### config.mk
export PLATFORM = ihp-sg13g2
export DESIGN_NAME = fir_tap_feeder
export DESIGN_NICKNAME = d
export VERILOG_FILES = /design/src/rtl/fir_tap_feeder.sv
export SDC_FILE = /design/constraint.sdc
export NUM_CORES = 1
export LEC_CHECK = 0
export BUFFER_PORTS_ARGS = -buffer_cell sg13g2_buf_2
export CAP_MARGIN = 0
export CORE_UTILIZATION = 58
export CTS_BUF_LIST = sg13g2_buf_4 sg13g2_buf_8 sg13g2_buf_16
export DETAILED_ROUTE_END_ITERATION = 6
export GPL_TIMING_DRIVEN = 0
export PLACE_DENSITY = 0.87
export SLEW_MARGIN = 30
export SYNTH_ARGS = -nofsm -noshare
export SYNTH_HDL_FRONTEND = slang
export SYNTH_SLANG_ARGS = --single-unit
### constraint.sdc
create_clock -name CLK -period 3.3 [get_ports CLK]
set_input_delay 0.66 -clock CLK [delete_from_list [all_inputs] [get_ports CLK]]
set_output_delay 0.66 -clock CLK [all_outputs]
set_load 0.02 [all_outputs]
### src/rtl/fir_tap_feeder.sv
// FIR front end: serial coefficient load into a TAPS-entry bank, then a TAPS-deep
// sample delay line that strobes a full window to the MAC on every accepted sample.
module fir_tap_feeder #(
    parameter int DATA_WIDTH = 13,
    parameter int TAPS       = 8
) (
    input  logic                       CLK,
    input  logic                       RST_n,
    input  logic                       LOAD_START,
    input  logic                       COEF_VLD,
    input  logic [DATA_WIDTH-1:0]      COEF_DIN,
    input  logic [DATA_WIDTH-1:0]      DIN,
    input  logic                       VIN,
    output logic                       RDY_IN,
    input  logic                       MAC_RDY,
    output logic [TAPS*DATA_WIDTH-1:0] TP_W,
    output logic [TAPS*DATA_WIDTH-1:0] H,
    output logic                       WVOUT,
    output logic                       LOADED,
    output logic [1:0]                 DBG_STATE
);

    localparam int CW = $clog2(TAPS + 1);

    typedef enum logic [1:0] {
        S_IDLE = 2'd0,
        S_LOAD = 2'd1,
        S_RUN  = 2'd2
    } state_e;

    state_e                state_q, state_d;
    logic [CW-1:0]         coef_cnt, fill_cnt;
    logic [DATA_WIDTH-1:0] tap_q  [TAPS];
    logic [DATA_WIDTH-1:0] coef_q [TAPS];
    logic                  accept;
    logic                  wvout_q;

    // Handshake: a sample transfers on a rising edge where VIN && RDY_IN; the
    // upstream holds DIN stable until then. A LOAD_START in RUN discards a
    // sample presented in that same cycle even though RDY_IN is high.
    always_comb begin
        state_d = state_q;
        RDY_IN  = (state_q == S_RUN) && MAC_RDY;
        accept  = 1'b0;
        unique case (state_q)
            S_IDLE: if (LOAD_START) state_d = S_LOAD;
            S_LOAD: begin
                if (!LOAD_START && COEF_VLD && coef_cnt == CW'(TAPS - 1))
                    state_d = S_RUN;
            end
            S_RUN: begin
                if (LOAD_START) state_d = S_LOAD;
                else            accept  = VIN && MAC_RDY;
            end
            default: state_d = S_IDLE;
        endcase
    end

    always_ff @(posedge CLK) begin
        if (!RST_n) state_q <= S_IDLE;
        else        state_q <= state_d;
    end

    always_ff @(posedge CLK) begin
        if (!RST_n) begin
            coef_cnt <= '0;
            fill_cnt <= '0;
            wvout_q  <= 1'b0;
            for (int i = 0; i < TAPS; i++) begin
                tap_q[i]  <= '0;
                coef_q[i] <= '0;
            end
        end else begin
            wvout_q <= 1'b0;
            unique case (state_q)
                S_IDLE: if (LOAD_START) coef_cnt <= '0;
                S_LOAD: begin
                    if (LOAD_START) begin
                        // Restart takes priority; a coincident strobe lands in lane 0.
                        coef_cnt <= COEF_VLD ? CW'(1) : '0;
                        if (COEF_VLD) coef_q[0] <= COEF_DIN;
                    end else if (COEF_VLD) begin
                        for (int i = 0; i < TAPS; i++)
                            if (coef_cnt == CW'(i)) coef_q[i] <= COEF_DIN;
                        coef_cnt <= coef_cnt + CW'(1);
                    end
                end
                S_RUN: begin
                    if (LOAD_START) begin
                        coef_cnt <= '0;
                        fill_cnt <= '0;
                        for (int i = 0; i < TAPS; i++) tap_q[i] <= '0;
                    end else if (accept) begin
                        for (int i = TAPS - 1; i > 0; i--) tap_q[i] <= tap_q[i-1];
                        tap_q[0] <= DIN;
                        if (fill_cnt != CW'(TAPS)) fill_cnt <= fill_cnt + CW'(1);
                        wvout_q <= (fill_cnt >= CW'(TAPS - 1));
                    end
                end
                default: ;
            endcase
        end
    end

    always_comb begin
        TP_W = '0;
        H    = '0;
        for (int i = 0; i < TAPS; i++) begin
            TP_W[i*DATA_WIDTH +: DATA_WIDTH] = tap_q[i];
            H[i*DATA_WIDTH +: DATA_WIDTH]    = coef_q[i];
        end
    end

    assign WVOUT     = wvout_q;
    assign LOADED    = (state_q == S_RUN);
    assign DBG_STATE = state_q;

endmodule

==> results of run 1 <==
[layer usage]
metal	wire length [µm]	vias to the layer above
Metal5	9	-
Metal4	1750	2
Metal3	17600	273
Metal2	22100	3648
Metal1	-	4068
[metrics by stage]
step,setup slack (ns),cell area (µm²),instances
3_5_place_dp,0.896,21700,1418
5_1_grt,1.09,23100,1452
6_report,1.17,23100,1452
4_1_cts,1.21,23100,1452
2_1_floorplan,1.70,19200,1134
3_3_place_gp,1.42,21300,1363
[sequential cells by signal, summed over array words and instances (netlist names)]
name and flops:
coef_q 104, tap_q 104, coef_cnt 4, fill_cnt 4
DBG_STATE 2, WVOUT 1
[layout make-up]
| type | instances | share of cell area, % |
|---|---|---|
| flip-flops and latches | 219 | 46.4 |
| multi-input cells | 538 | 24.0 |
| repair buffers | 284 | 10.7 |
| tie cells | 219 | 6.87 |
| clock buffers | 34 | 6.20 |
| plain buffers | 78 | 3.95 |
| inverters | 80 | 1.89 |
[path summary, 6_finish.rpt]
path | start | end | slack [ns] | cells past startpoint
worst min-delay path | coef_q[0][9] | coef_q[0][9] | 0.30 | 2
worst min register to register | coef_q[0][9] | coef_q[0][9] | 0.30 | 2
worst max register to register | DBG_STATE[0] | coef_q[1][19] | 1.39 | 9
worst max-delay path | LOAD_START | coef_q[1][9] | 1.17 | 9
[Yosys cell counts (19+ instances only)]
master,n,area share [%]
buf_1,37,1.5
a21oi_1,52,2.7
nand2b_1,98,5.0
a22oi_1,80,4.9
nand2_2,79,4.9
o21ai_1,21,1.1
dfrbpq_1,219,61
inv_1,79,2.4
buf_2,19,0.98
a21oi_2,60,4.9
nand2_1,58,2.4
[cell families (layout without fill, tap and decap cells)]
group / Yosys count / in the layout / synth area share, %
flip-flops: 219 / 219 / 60.8
AND/OR/NAND/NOR: 308 / 308 / 16.6
AO/OA/AOI/OAI: 230 / 230 / 14.8
buffers and inverters: 158 / 476 / 7.66
other: 1 / 219 / 0.0411
[critical path, stage by stage]
cell and delay [ns]:
buf_4 0.06, buf_1 0.18, buf_2 0.14, buf_1 0.18, nor4_2 0.46, buf_8 0.19
buf_1 0.24, nand2_2 0.10, a21oi_2 0.08
[power groups by stage]
stage | Combinational, mW | Clock [mW] | Sequential (mW)
CTS | 0.157 | 2.13 | 3.61
global placement | 0.144 | 0 | 3.64
floorplan | 0.0942 | 0 | 3.65
detailed placement | 0.156 | 0 | 3.64
finish | 0.164 | 2.12 | 3.61
global route | 0.181 | 2.21 | 3.61
==> results.json, run 1 <==
{
  "final_common_cell": "buf_2",
  "synth_seq_cells": 219,
  "status": "finished, final reports clean",
  "clkSinkCount": 219,
  "die_x_um": 209,
  "finClkSkew_ns": 0.00803,
  "hold_viol": 0,
  "p_total_mw": 5.90,
  "ioPinCount": 245,
  "multi_input_area_um2": 5560,
  "grt_pass1_wl_mm": 61.4,
  "dp_hpwl_mm": 32.4,
  "syn-instance-count": 916,
  "grt_pass1_vias": 8006,
  "arrival_ns": 2.30,
  "crit_type": "input pin to register",
  "setup_viol_count_final": 0,
  "p_seq_share_pct": 61.2,
  "tns_ns": 0,
  "drt-initial-drc-count": 586,
  "required_ns": 3.47,
  "fin_crit_sh_pct": 64.5,
  "intPower_mw": 5.03,
  "relSlewSlack_pct": 77.9,
  "metal2_usage_pct": 31.8,
  "busiest_layer": "Metal2",
  "ys_dominant_reg_cell": "dfrbpq_1",
  "hold_buffers": 0,
  "power_switching_share_pct": 14.8,
  "grt.total_usage_pct": 12.2,
  "ys_warn_count": 1,
  "totalWireLength_mm": 41.4,
  "antennaDiodeCount": 0,
  "cp-end-kind": "register",
  "port_buffers": 229,
  "area_delta_synth_final_pct": 31.1,
  "use_metal4_pct": 0.130,
  "ant_nets": 0,
  "clockBufferDepth": 3,
  "htree_levels": 2,
  "vias": 7991,
  "final_cell_mix": "248 x buf_2, 219 x dfrbpq_1, 219 x tiehi, 98 x nand2b_1, 92 x buf_1",
  "syn-cell-area_um2": 17600,
  "cts_inserted_buffers": 33,
  "ys_types": 31,
  "tightest_slew_ns": 0.554,
  "chipHeight_um": 209,
  "p_per_area_nw_per_um2": 255,
  "rows": 45,
  "dieArea_um2": 43900,
  "p_leak_nw": 564,
  "fmax_ghz": 0.470,
  "final_max_slew_viol_count": 0,
  "initial_utilization_pct": 59.7,
  "gp_congestion": 0.554,
  "area.sequential_um2": 10700,
  "min_path_type": "register to register",
  "cts_setup_buffers": 0,
  "antenna_found_initial": 0,
  "nNetsFinal": 1485,
  "via_per_inst": 5.50,
  "drv_fanout": 0,
  "power_frac_clock_pct": 36.0,
  "ys_seq_area_share_pct": 60.8,
  "grt_use_metal3_pct": 18.4,
  "wl_per_cell_um": 28.5,
  "cts_resized": 0,
  "fill_cells": 1188,
  "dr.pass1.iters": 4,
  "fin_util_pct": 78.3,
  "clkLatencyLatePin_ns": 0.30,
  "fin_crit_ns": 2.13,
  "cts.clk_slew.worst_paths_ns": 0.03,
  "drive_gt1_share_pct": 31.1,
  "rsz0062_at_grt": "no",
  "drc": 0,
  "coreArea_um2": 29600,
  "nWellTaps": 0,
  "grt_max_degree": 9,
  "pwr-share-comb_pct": 2.8,
  "cap_violations": 0,
  "whs_ns": 0.300,
  "grt_overflow": 0,
  "path_max_fanout": 8,
  "cts_tree": "built",
  "start_kind": "input pin",
  "ir_drop_uv": 5390,
  "clockRootBuffer": "buf_8",
  "p_sw_uw": 870,
  "avgSynthCellArea_um2": 19.3
}
Power figures use the tool's default switching activity.
==> run 2: changes to the inputs <==
--- a/config.mk
+++ b/config.mk
@@ -7,11 +7,11 @@
 export LEC_CHECK = 0
 export BUFFER_PORTS_ARGS = -buffer_cell sg13g2_buf_2
 export CAP_MARGIN = 0
-export CORE_UTILIZATION = 58
+export CORE_UTILIZATION = 54
 export CTS_BUF_LIST = sg13g2_buf_4 sg13g2_buf_8 sg13g2_buf_16
 export DETAILED_ROUTE_END_ITERATION = 6
 export GPL_TIMING_DRIVEN = 0
-export PLACE_DENSITY = 0.87
+export PLACE_DENSITY = 0.82
 export SLEW_MARGIN = 30
 export SYNTH_ARGS = -nofsm -noshare
 export SYNTH_HDL_FRONTEND = slang
==> constraint.sdc (replaced) <==
create_clock -name CLK -period 2 [get_ports CLK]
set_input_delay 0.4 -clock CLK [delete_from_list [all_inputs] [get_ports CLK]]
set_output_delay 0.4 -clock CLK [all_outputs]
set_load 0.02 [all_outputs]
==> results.json, run 2 (synthesized netlist as in run 1, its figures left out) <==
{
  "setup_viol_count_final": 0,
  "nNetsFinal": 1489,
  "grt.total_usage_pct": 11.5,
  "antennaDiodeCount": 0,
  "port_buffers": 229,
  "fin_crit_ns": 1.88,
  "chipHeight_um": 216,
  "cp-end-kind": "register",
  "clkSinkCount": 219,
  "cts_resized": 0,
  "wl_per_cell_um": 28.2,
  "dr.pass1.iters": 5,
  "dieArea_um2": 46600,
  "rows": 47,
  "nWellTaps": 0,
  "top_regs": "coef_q (104), tap_q (104)",
  "vias": 7917,
  "arrival_ns": 2.05,
  "crit_family": "buffers and inverters",
  "relSlewSlack_pct": 79.5,
  "cts_inserted_buffers": 33,
  "path_max_fanout": 8,
  "initial_utilization_pct": 55.0,
  "cap_violations": 0,
  "ir_drop_uv": 10900,
  "cts.clk_slew.worst_paths_ns": 0.03,
  "crit_chain": "buf_8 > nand3b_1 > buf_4 > buf_1 > nor4_2 > buf_8 > buf_1 > nand2_2 > a21oi_2",
  "drv_fanout": 0,
  "grt_pass1_vias": 7969,
  "drive_gt1_share_pct": 31.1,
  "start_kind": "register",
  "ioPinCount": 245,
  "antenna_found_initial": 0,
  "dp_hpwl_mm": 32.3,
  "clkLatencyLatePin_ns": 0.31,
  "cts_tree": "built",
  "crit_slowest_cell": "nor4_2",
  "fmax_ghz": 0.531,
  "cp_num_buf_inv": 5,
  "grt_pass1_wl_mm": 60.1,
  "gp_congestion": 0.550,
  "ant_nets": 0,
  "coreArea_um2": 32100,
  "status": "finished, final reports clean",
  "finClkSkew_ns": 0.00970,
  "final_max_slew_viol_count": 0,
  "whs_ns": 0.281,
  "area_delta_synth_final_pct": 31.4,
  "grt_overflow": 0,
  "final_common_cell": "buf_2",
  "fin_ws_ns": 0.116,
  "clockBufferDepth": 3,
  "via_per_inst": 5.44,
  "die_x_um": 216,
  "fin_crit_sh_pct": 94.2,
  "p_leak_nw": 708,
  "htree_levels": 2,
  "drt-initial-drc-count": 442,
  "hold_viol": 0,
  "min_path_type": "input pin to register",
  "grt_max_degree": 9,
  "p_per_area_nw_per_um2": 420,
  "pre_cts_ws_ns": -0.124,
  "required_ns": 2.17,
  "tightest_slew_ns": 0.514,
  "clockRootBuffer": "buf_8",
  "drc": 0,
  "final_cell_mix": "248 x buf_2, 219 x dfrbpq_1, 219 x tiehi, 98 x nand2b_1, 95 x buf_1",
  "rsz0062_at_grt": "no",
  "crit_type": "register to register",
  "totalWireLength_mm": 41.0,
  "slowest_delay_ns": 0.46
}
## run 2: changes by cell type in the layout (fill, tap and decap cells not counted), sizes merged
cell,change
buf,+4
## run 2: report_power, final
group | switching, mW | total, mW | internal [mW]
registers | 0.00597 | 5.96 | 5.95
clock network | 1.24 | 3.51 | 2.28
logic | 0.206 | 0.269 | 0.0629
## run 2: metal layers
layer / wire (µm) / vias to the layer above / GRT usage, %
Metal1: - / 4080 / -
Metal2: 21700 / 3630 / 28.7
Metal3: 18000 / 207 / 17.9
Metal4: 1370 / 0 / 0.323
Metal5: 0 / - / 0
## run 2: worst register-to-register path, stage delays in order (launching register included)
cell      delay [ns]
dfrbpq_1        0.20
buf_8           0.10
nand3b_1        0.10
buf_4           0.10
buf_1           0.19
nor4_2          0.46
buf_8           0.19
buf_1           0.23
nand2_2         0.10
a21oi_2         0.09
## run 2: final timing paths
kind,start,to,slack [ns],cells past startpoint
worst min register to register,coef_q[0][11],coef_q[0][11],0.29,2
worst max register to register,DBG_STATE[0],coef_q[0][43],0.12,9
worst min-delay path,DIN[3],tap_q[0][3],0.28,3
worst max-delay path,DBG_STATE[0],coef_q[0][43],0.12,9
## run 2: final cells by class
class	instances	area [µm²]
flip-flops and latches	219	10700
fillers	1438	8880
multi-input cells	538	5560
repair buffers	288	2520
tie cells	219	1590
clock buffers	34	1430
plain buffers	78	914
inverters	80	437
## run 2: timing repair
action | in CTS | in global routing
hold buffers | 0 | 0
setup buffers | 0 | 4
endpoints found under the setup margin | 0 | 25
## run 2: stage by stage
step           utilization [%]  cell area, µm²  instances  TNS (ns)  total power [mW]
3_5_place_dp              67.7           21700       1418     -3.59              6.27
2_1_floorplan                -           19200       1134         0              6.17
6_report                  72.3           23200       1456         0              9.74
3_3_place_gp              66.4           21300       1363         0              6.25
4_1_cts                   72.2           23100       1452         0              9.74
5_1_grt                   72.3           23200       1456         0              9.93
==> run 3: changes to the inputs <==
--- a/config.mk
+++ b/config.mk
@@ -7,11 +7,11 @@
 export LEC_CHECK = 0
 export BUFFER_PORTS_ARGS = -buffer_cell sg13g2_buf_2
 export CAP_MARGIN = 0
-export CORE_UTILIZATION = 54
+export CORE_UTILIZATION = 49
 export CTS_BUF_LIST = sg13g2_buf_4 sg13g2_buf_8 sg13g2_buf_16
 export DETAILED_ROUTE_END_ITERATION = 6
 export GPL_TIMING_DRIVEN = 0
-export PLACE_DENSITY = 0.82
+export PLACE_DENSITY_LB_ADDON = 0.15
 export SLEW_MARGIN = 30
 export SYNTH_ARGS = -nofsm -noshare
 export SYNTH_HDL_FRONTEND = slang
==> constraint.sdc (replaced) <==
create_clock -name CLK -period 1.62 [get_ports CLK]
set_input_delay 0.324 -clock CLK [delete_from_list [all_inputs] [get_ports CLK]]
set_output_delay 0.324 -clock CLK [all_outputs]
set_load 0.02 [all_outputs]
==> results.json, run 3 (synthesized netlist as in run 1, its figures left out) <==
{
  "grt_max_degree": 9,
  "dieArea_um2": 50500,
  "drc": 0,
  "p_leak_nw": 877,
  "gp_congestion": 0.549,
  "start_kind": "register",
  "antenna_found_initial": 0,
  "drt-initial-drc-count": 402,
  "clockBufferDepth": 3,
  "grt_overflow": 0,
  "fin_cells": 1475,
  "rows": 49,
  "status": "finished, final reports clean",
  "die_x_um": 225,
  "final_cell_mix": "262 x buf_2, 219 x dfrbpq_1, 219 x tiehi, 98 x nand2b_1, 92 x buf_1",
  "clkLatencyLatePin_ns": 0.30,
  "cts_inserted_buffers": 33,
  "ir_drop_uv": 10400,
  "drv_fanout": 0,
  "dp_hpwl_mm": 32.6,
  "intPower_mw": 10.2,
  "dr.pass1.iters": 5,
  "ant_nets": 0,
  "final_max_slew_viol_count": 0,
  "initial_utilization_pct": 50.4,
  "relSlewSlack_pct": 80.7,
  "pwr-share-comb_pct": 2.8,
  "clkSinkCount": 219,
  "cp-end-kind": "register",
  "power_switching_share_pct": 14.9,
  "hold_viol": 0,
  "grt_pass1_wl_mm": 62.1,
  "vias": 7814,
  "nWellTaps": 0,
  "antennaDiodeCount": 0,
  "clockRootBuffer": "buf_8",
  "p_per_area_nw_per_um2": 513,
  "drive_gt1_share_pct": 32.2,
  "grt.total_usage_pct": 10.8,
  "port_buffers": 229,
  "drt-metal2-wl_mm": 22.1,
  "p_sw_mw": 1.79,
  "arrival_ns": 1.70,
  "tightest_slew_ns": 0.485,
  "required_ns": 1.80,
  "metal4_length_um": 897,
  "fin_crit_ns": 1.52,
  "p_seq_share_pct": 61.1,
  "rsz0062_at_grt": "no",
  "wl_per_cell_um": 28.4,
  "chipHeight_um": 225,
  "coreArea_um2": 35000,
  "cap_violations": 0,
  "htree_levels": 2,
  "design_area_um2": 23400,
  "grt_pass1_vias": 8178,
  "cts.clk_slew.worst_paths_ns": 0.03,
  "top_regs": "coef_q (104), tap_q (104)",
  "min_path_type": "input pin to register",
  "path_max_fanout": 8,
  "dp.cells": 1418,
  "area_delta_synth_final_pct": 32.8,
  "finClkSkew_ns": 0.00735,
  "hold_buffers": 0,
  "power_frac_clock_pct": 36.1,
  "nNetsFinal": 1508,
  "crit_type": "register to register",
  "ioPinCount": 245,
  "final_common_cell": "buf_2",
  "totalWireLength_mm": 41.9,
  "setup_viol_count_final": 0,
  "fin_crit_sh_pct": 93.8,
  "wl_metal3_mm": 18.9,
  "placed_cell_area_um2": 21700,
  "via_per_inst": 5.30,
  "cts_tree": "built",
  "fmax_ghz": 0.658
}
[run 3: per-layer routing]
| layer | global-route usage (%) | share of wire (%) | vias up |
|---|---|---|---|
| Metal2 | 26.1 | 53 | 3551 |
| Metal5 | 0 | 0 | - |
| Metal3 | 17.6 | 45 | 143 |
| Metal1 | - | - | 4120 |
| Metal4 | 0.251 | 2.1 | 0 |
[run 3: path summary, 6_finish.rpt]
| check | endpoint | from | cells after the start | slack, ns |
|---|---|---|---|---|
| hold reg to reg | coef_q[0][1] | coef_q[0][1] | 2 | 0.29 |
| setup reg to reg | tap_q[0][21] | DBG_STATE[0] | 12 | 0.1 |
| setup / recovery | tap_q[0][21] | DBG_STATE[0] | 12 | 0.1 |
| hold / removal | tap_q[0][2] | DIN[2] | 3 | 0.20 |
[run 3: per-stage QoR]
| stage | hold slack (ns) | util (%) | TNS, ns | setup WS [ns] | power, mW |
|---|---|---|---|---|---|
| 2_1_floorplan | 0.296 | - | 0 | 0.356 | 7.62 |
| 3_3_place_gp | 0.283 | 60.8 | 0 | 0.0461 | 7.72 |
| 3_5_place_dp | 0.289 | 62.0 | -32.76 | -0.445 | 7.74 |
| 4_1_cts | 0.177 | 66.6 | 0 | 0.00424 | 12.1 |
| 5_1_grt | 0.180 | 66.9 | 0 | 0.0106 | 12.3 |
| 6_report | 0.204 | 66.9 | 0 | 0.0998 | 12.0 |
[run 3: repair_timing]
| action | 4_1_cts | 5_1_grt |
|---|---|---|
| setup endpoints to repair | 87 | 121 |
| pin swaps | 7 | 2 |
| setup buffers | 17 | 6 |
| resized for setup | 7 | 14 |
[run 3: area by class of cell]
| class | instances | area, µm² |
|---|---|---|
| flip-flops and latches | 219 | 10700 |
| tie cells | 219 | 1590 |
| repair buffers | 307 | 2760 |
| clock buffers | 34 | 1430 |
| fillers | 1700 | 11600 |
| inverters | 80 | 441 |
| multi-input cells | 538 | 5560 |
| plain buffers | 78 | 925 |
[run 3: critical path: stages, from the launching register on]
cell and delay, ns:
dfrbpq_1 0.22, buf_8 0.10, nand2b_1 0.07, buf_4 0.11, inv_4 0.05, a21oi_1 0.10, buf_4 0.14, buf_4 0.11
buf_4 0.13, buf_4 0.11, buf_2 0.12, a22oi_1 0.10, inv_1 0.04
[run 3: power by group through the flow]
stage | Sequential [mW] | Combinational (mW) | Clock (mW)
after floorplan | 7.43 | 0.192 | 0
after global placement | 7.42 | 0.301 | 0
after detailed placement | 7.42 | 0.322 | 0
after CTS | 7.35 | 0.325 | 4.38
after global routing | 7.35 | 0.374 | 4.57
final | 7.36 | 0.335 | 4.34
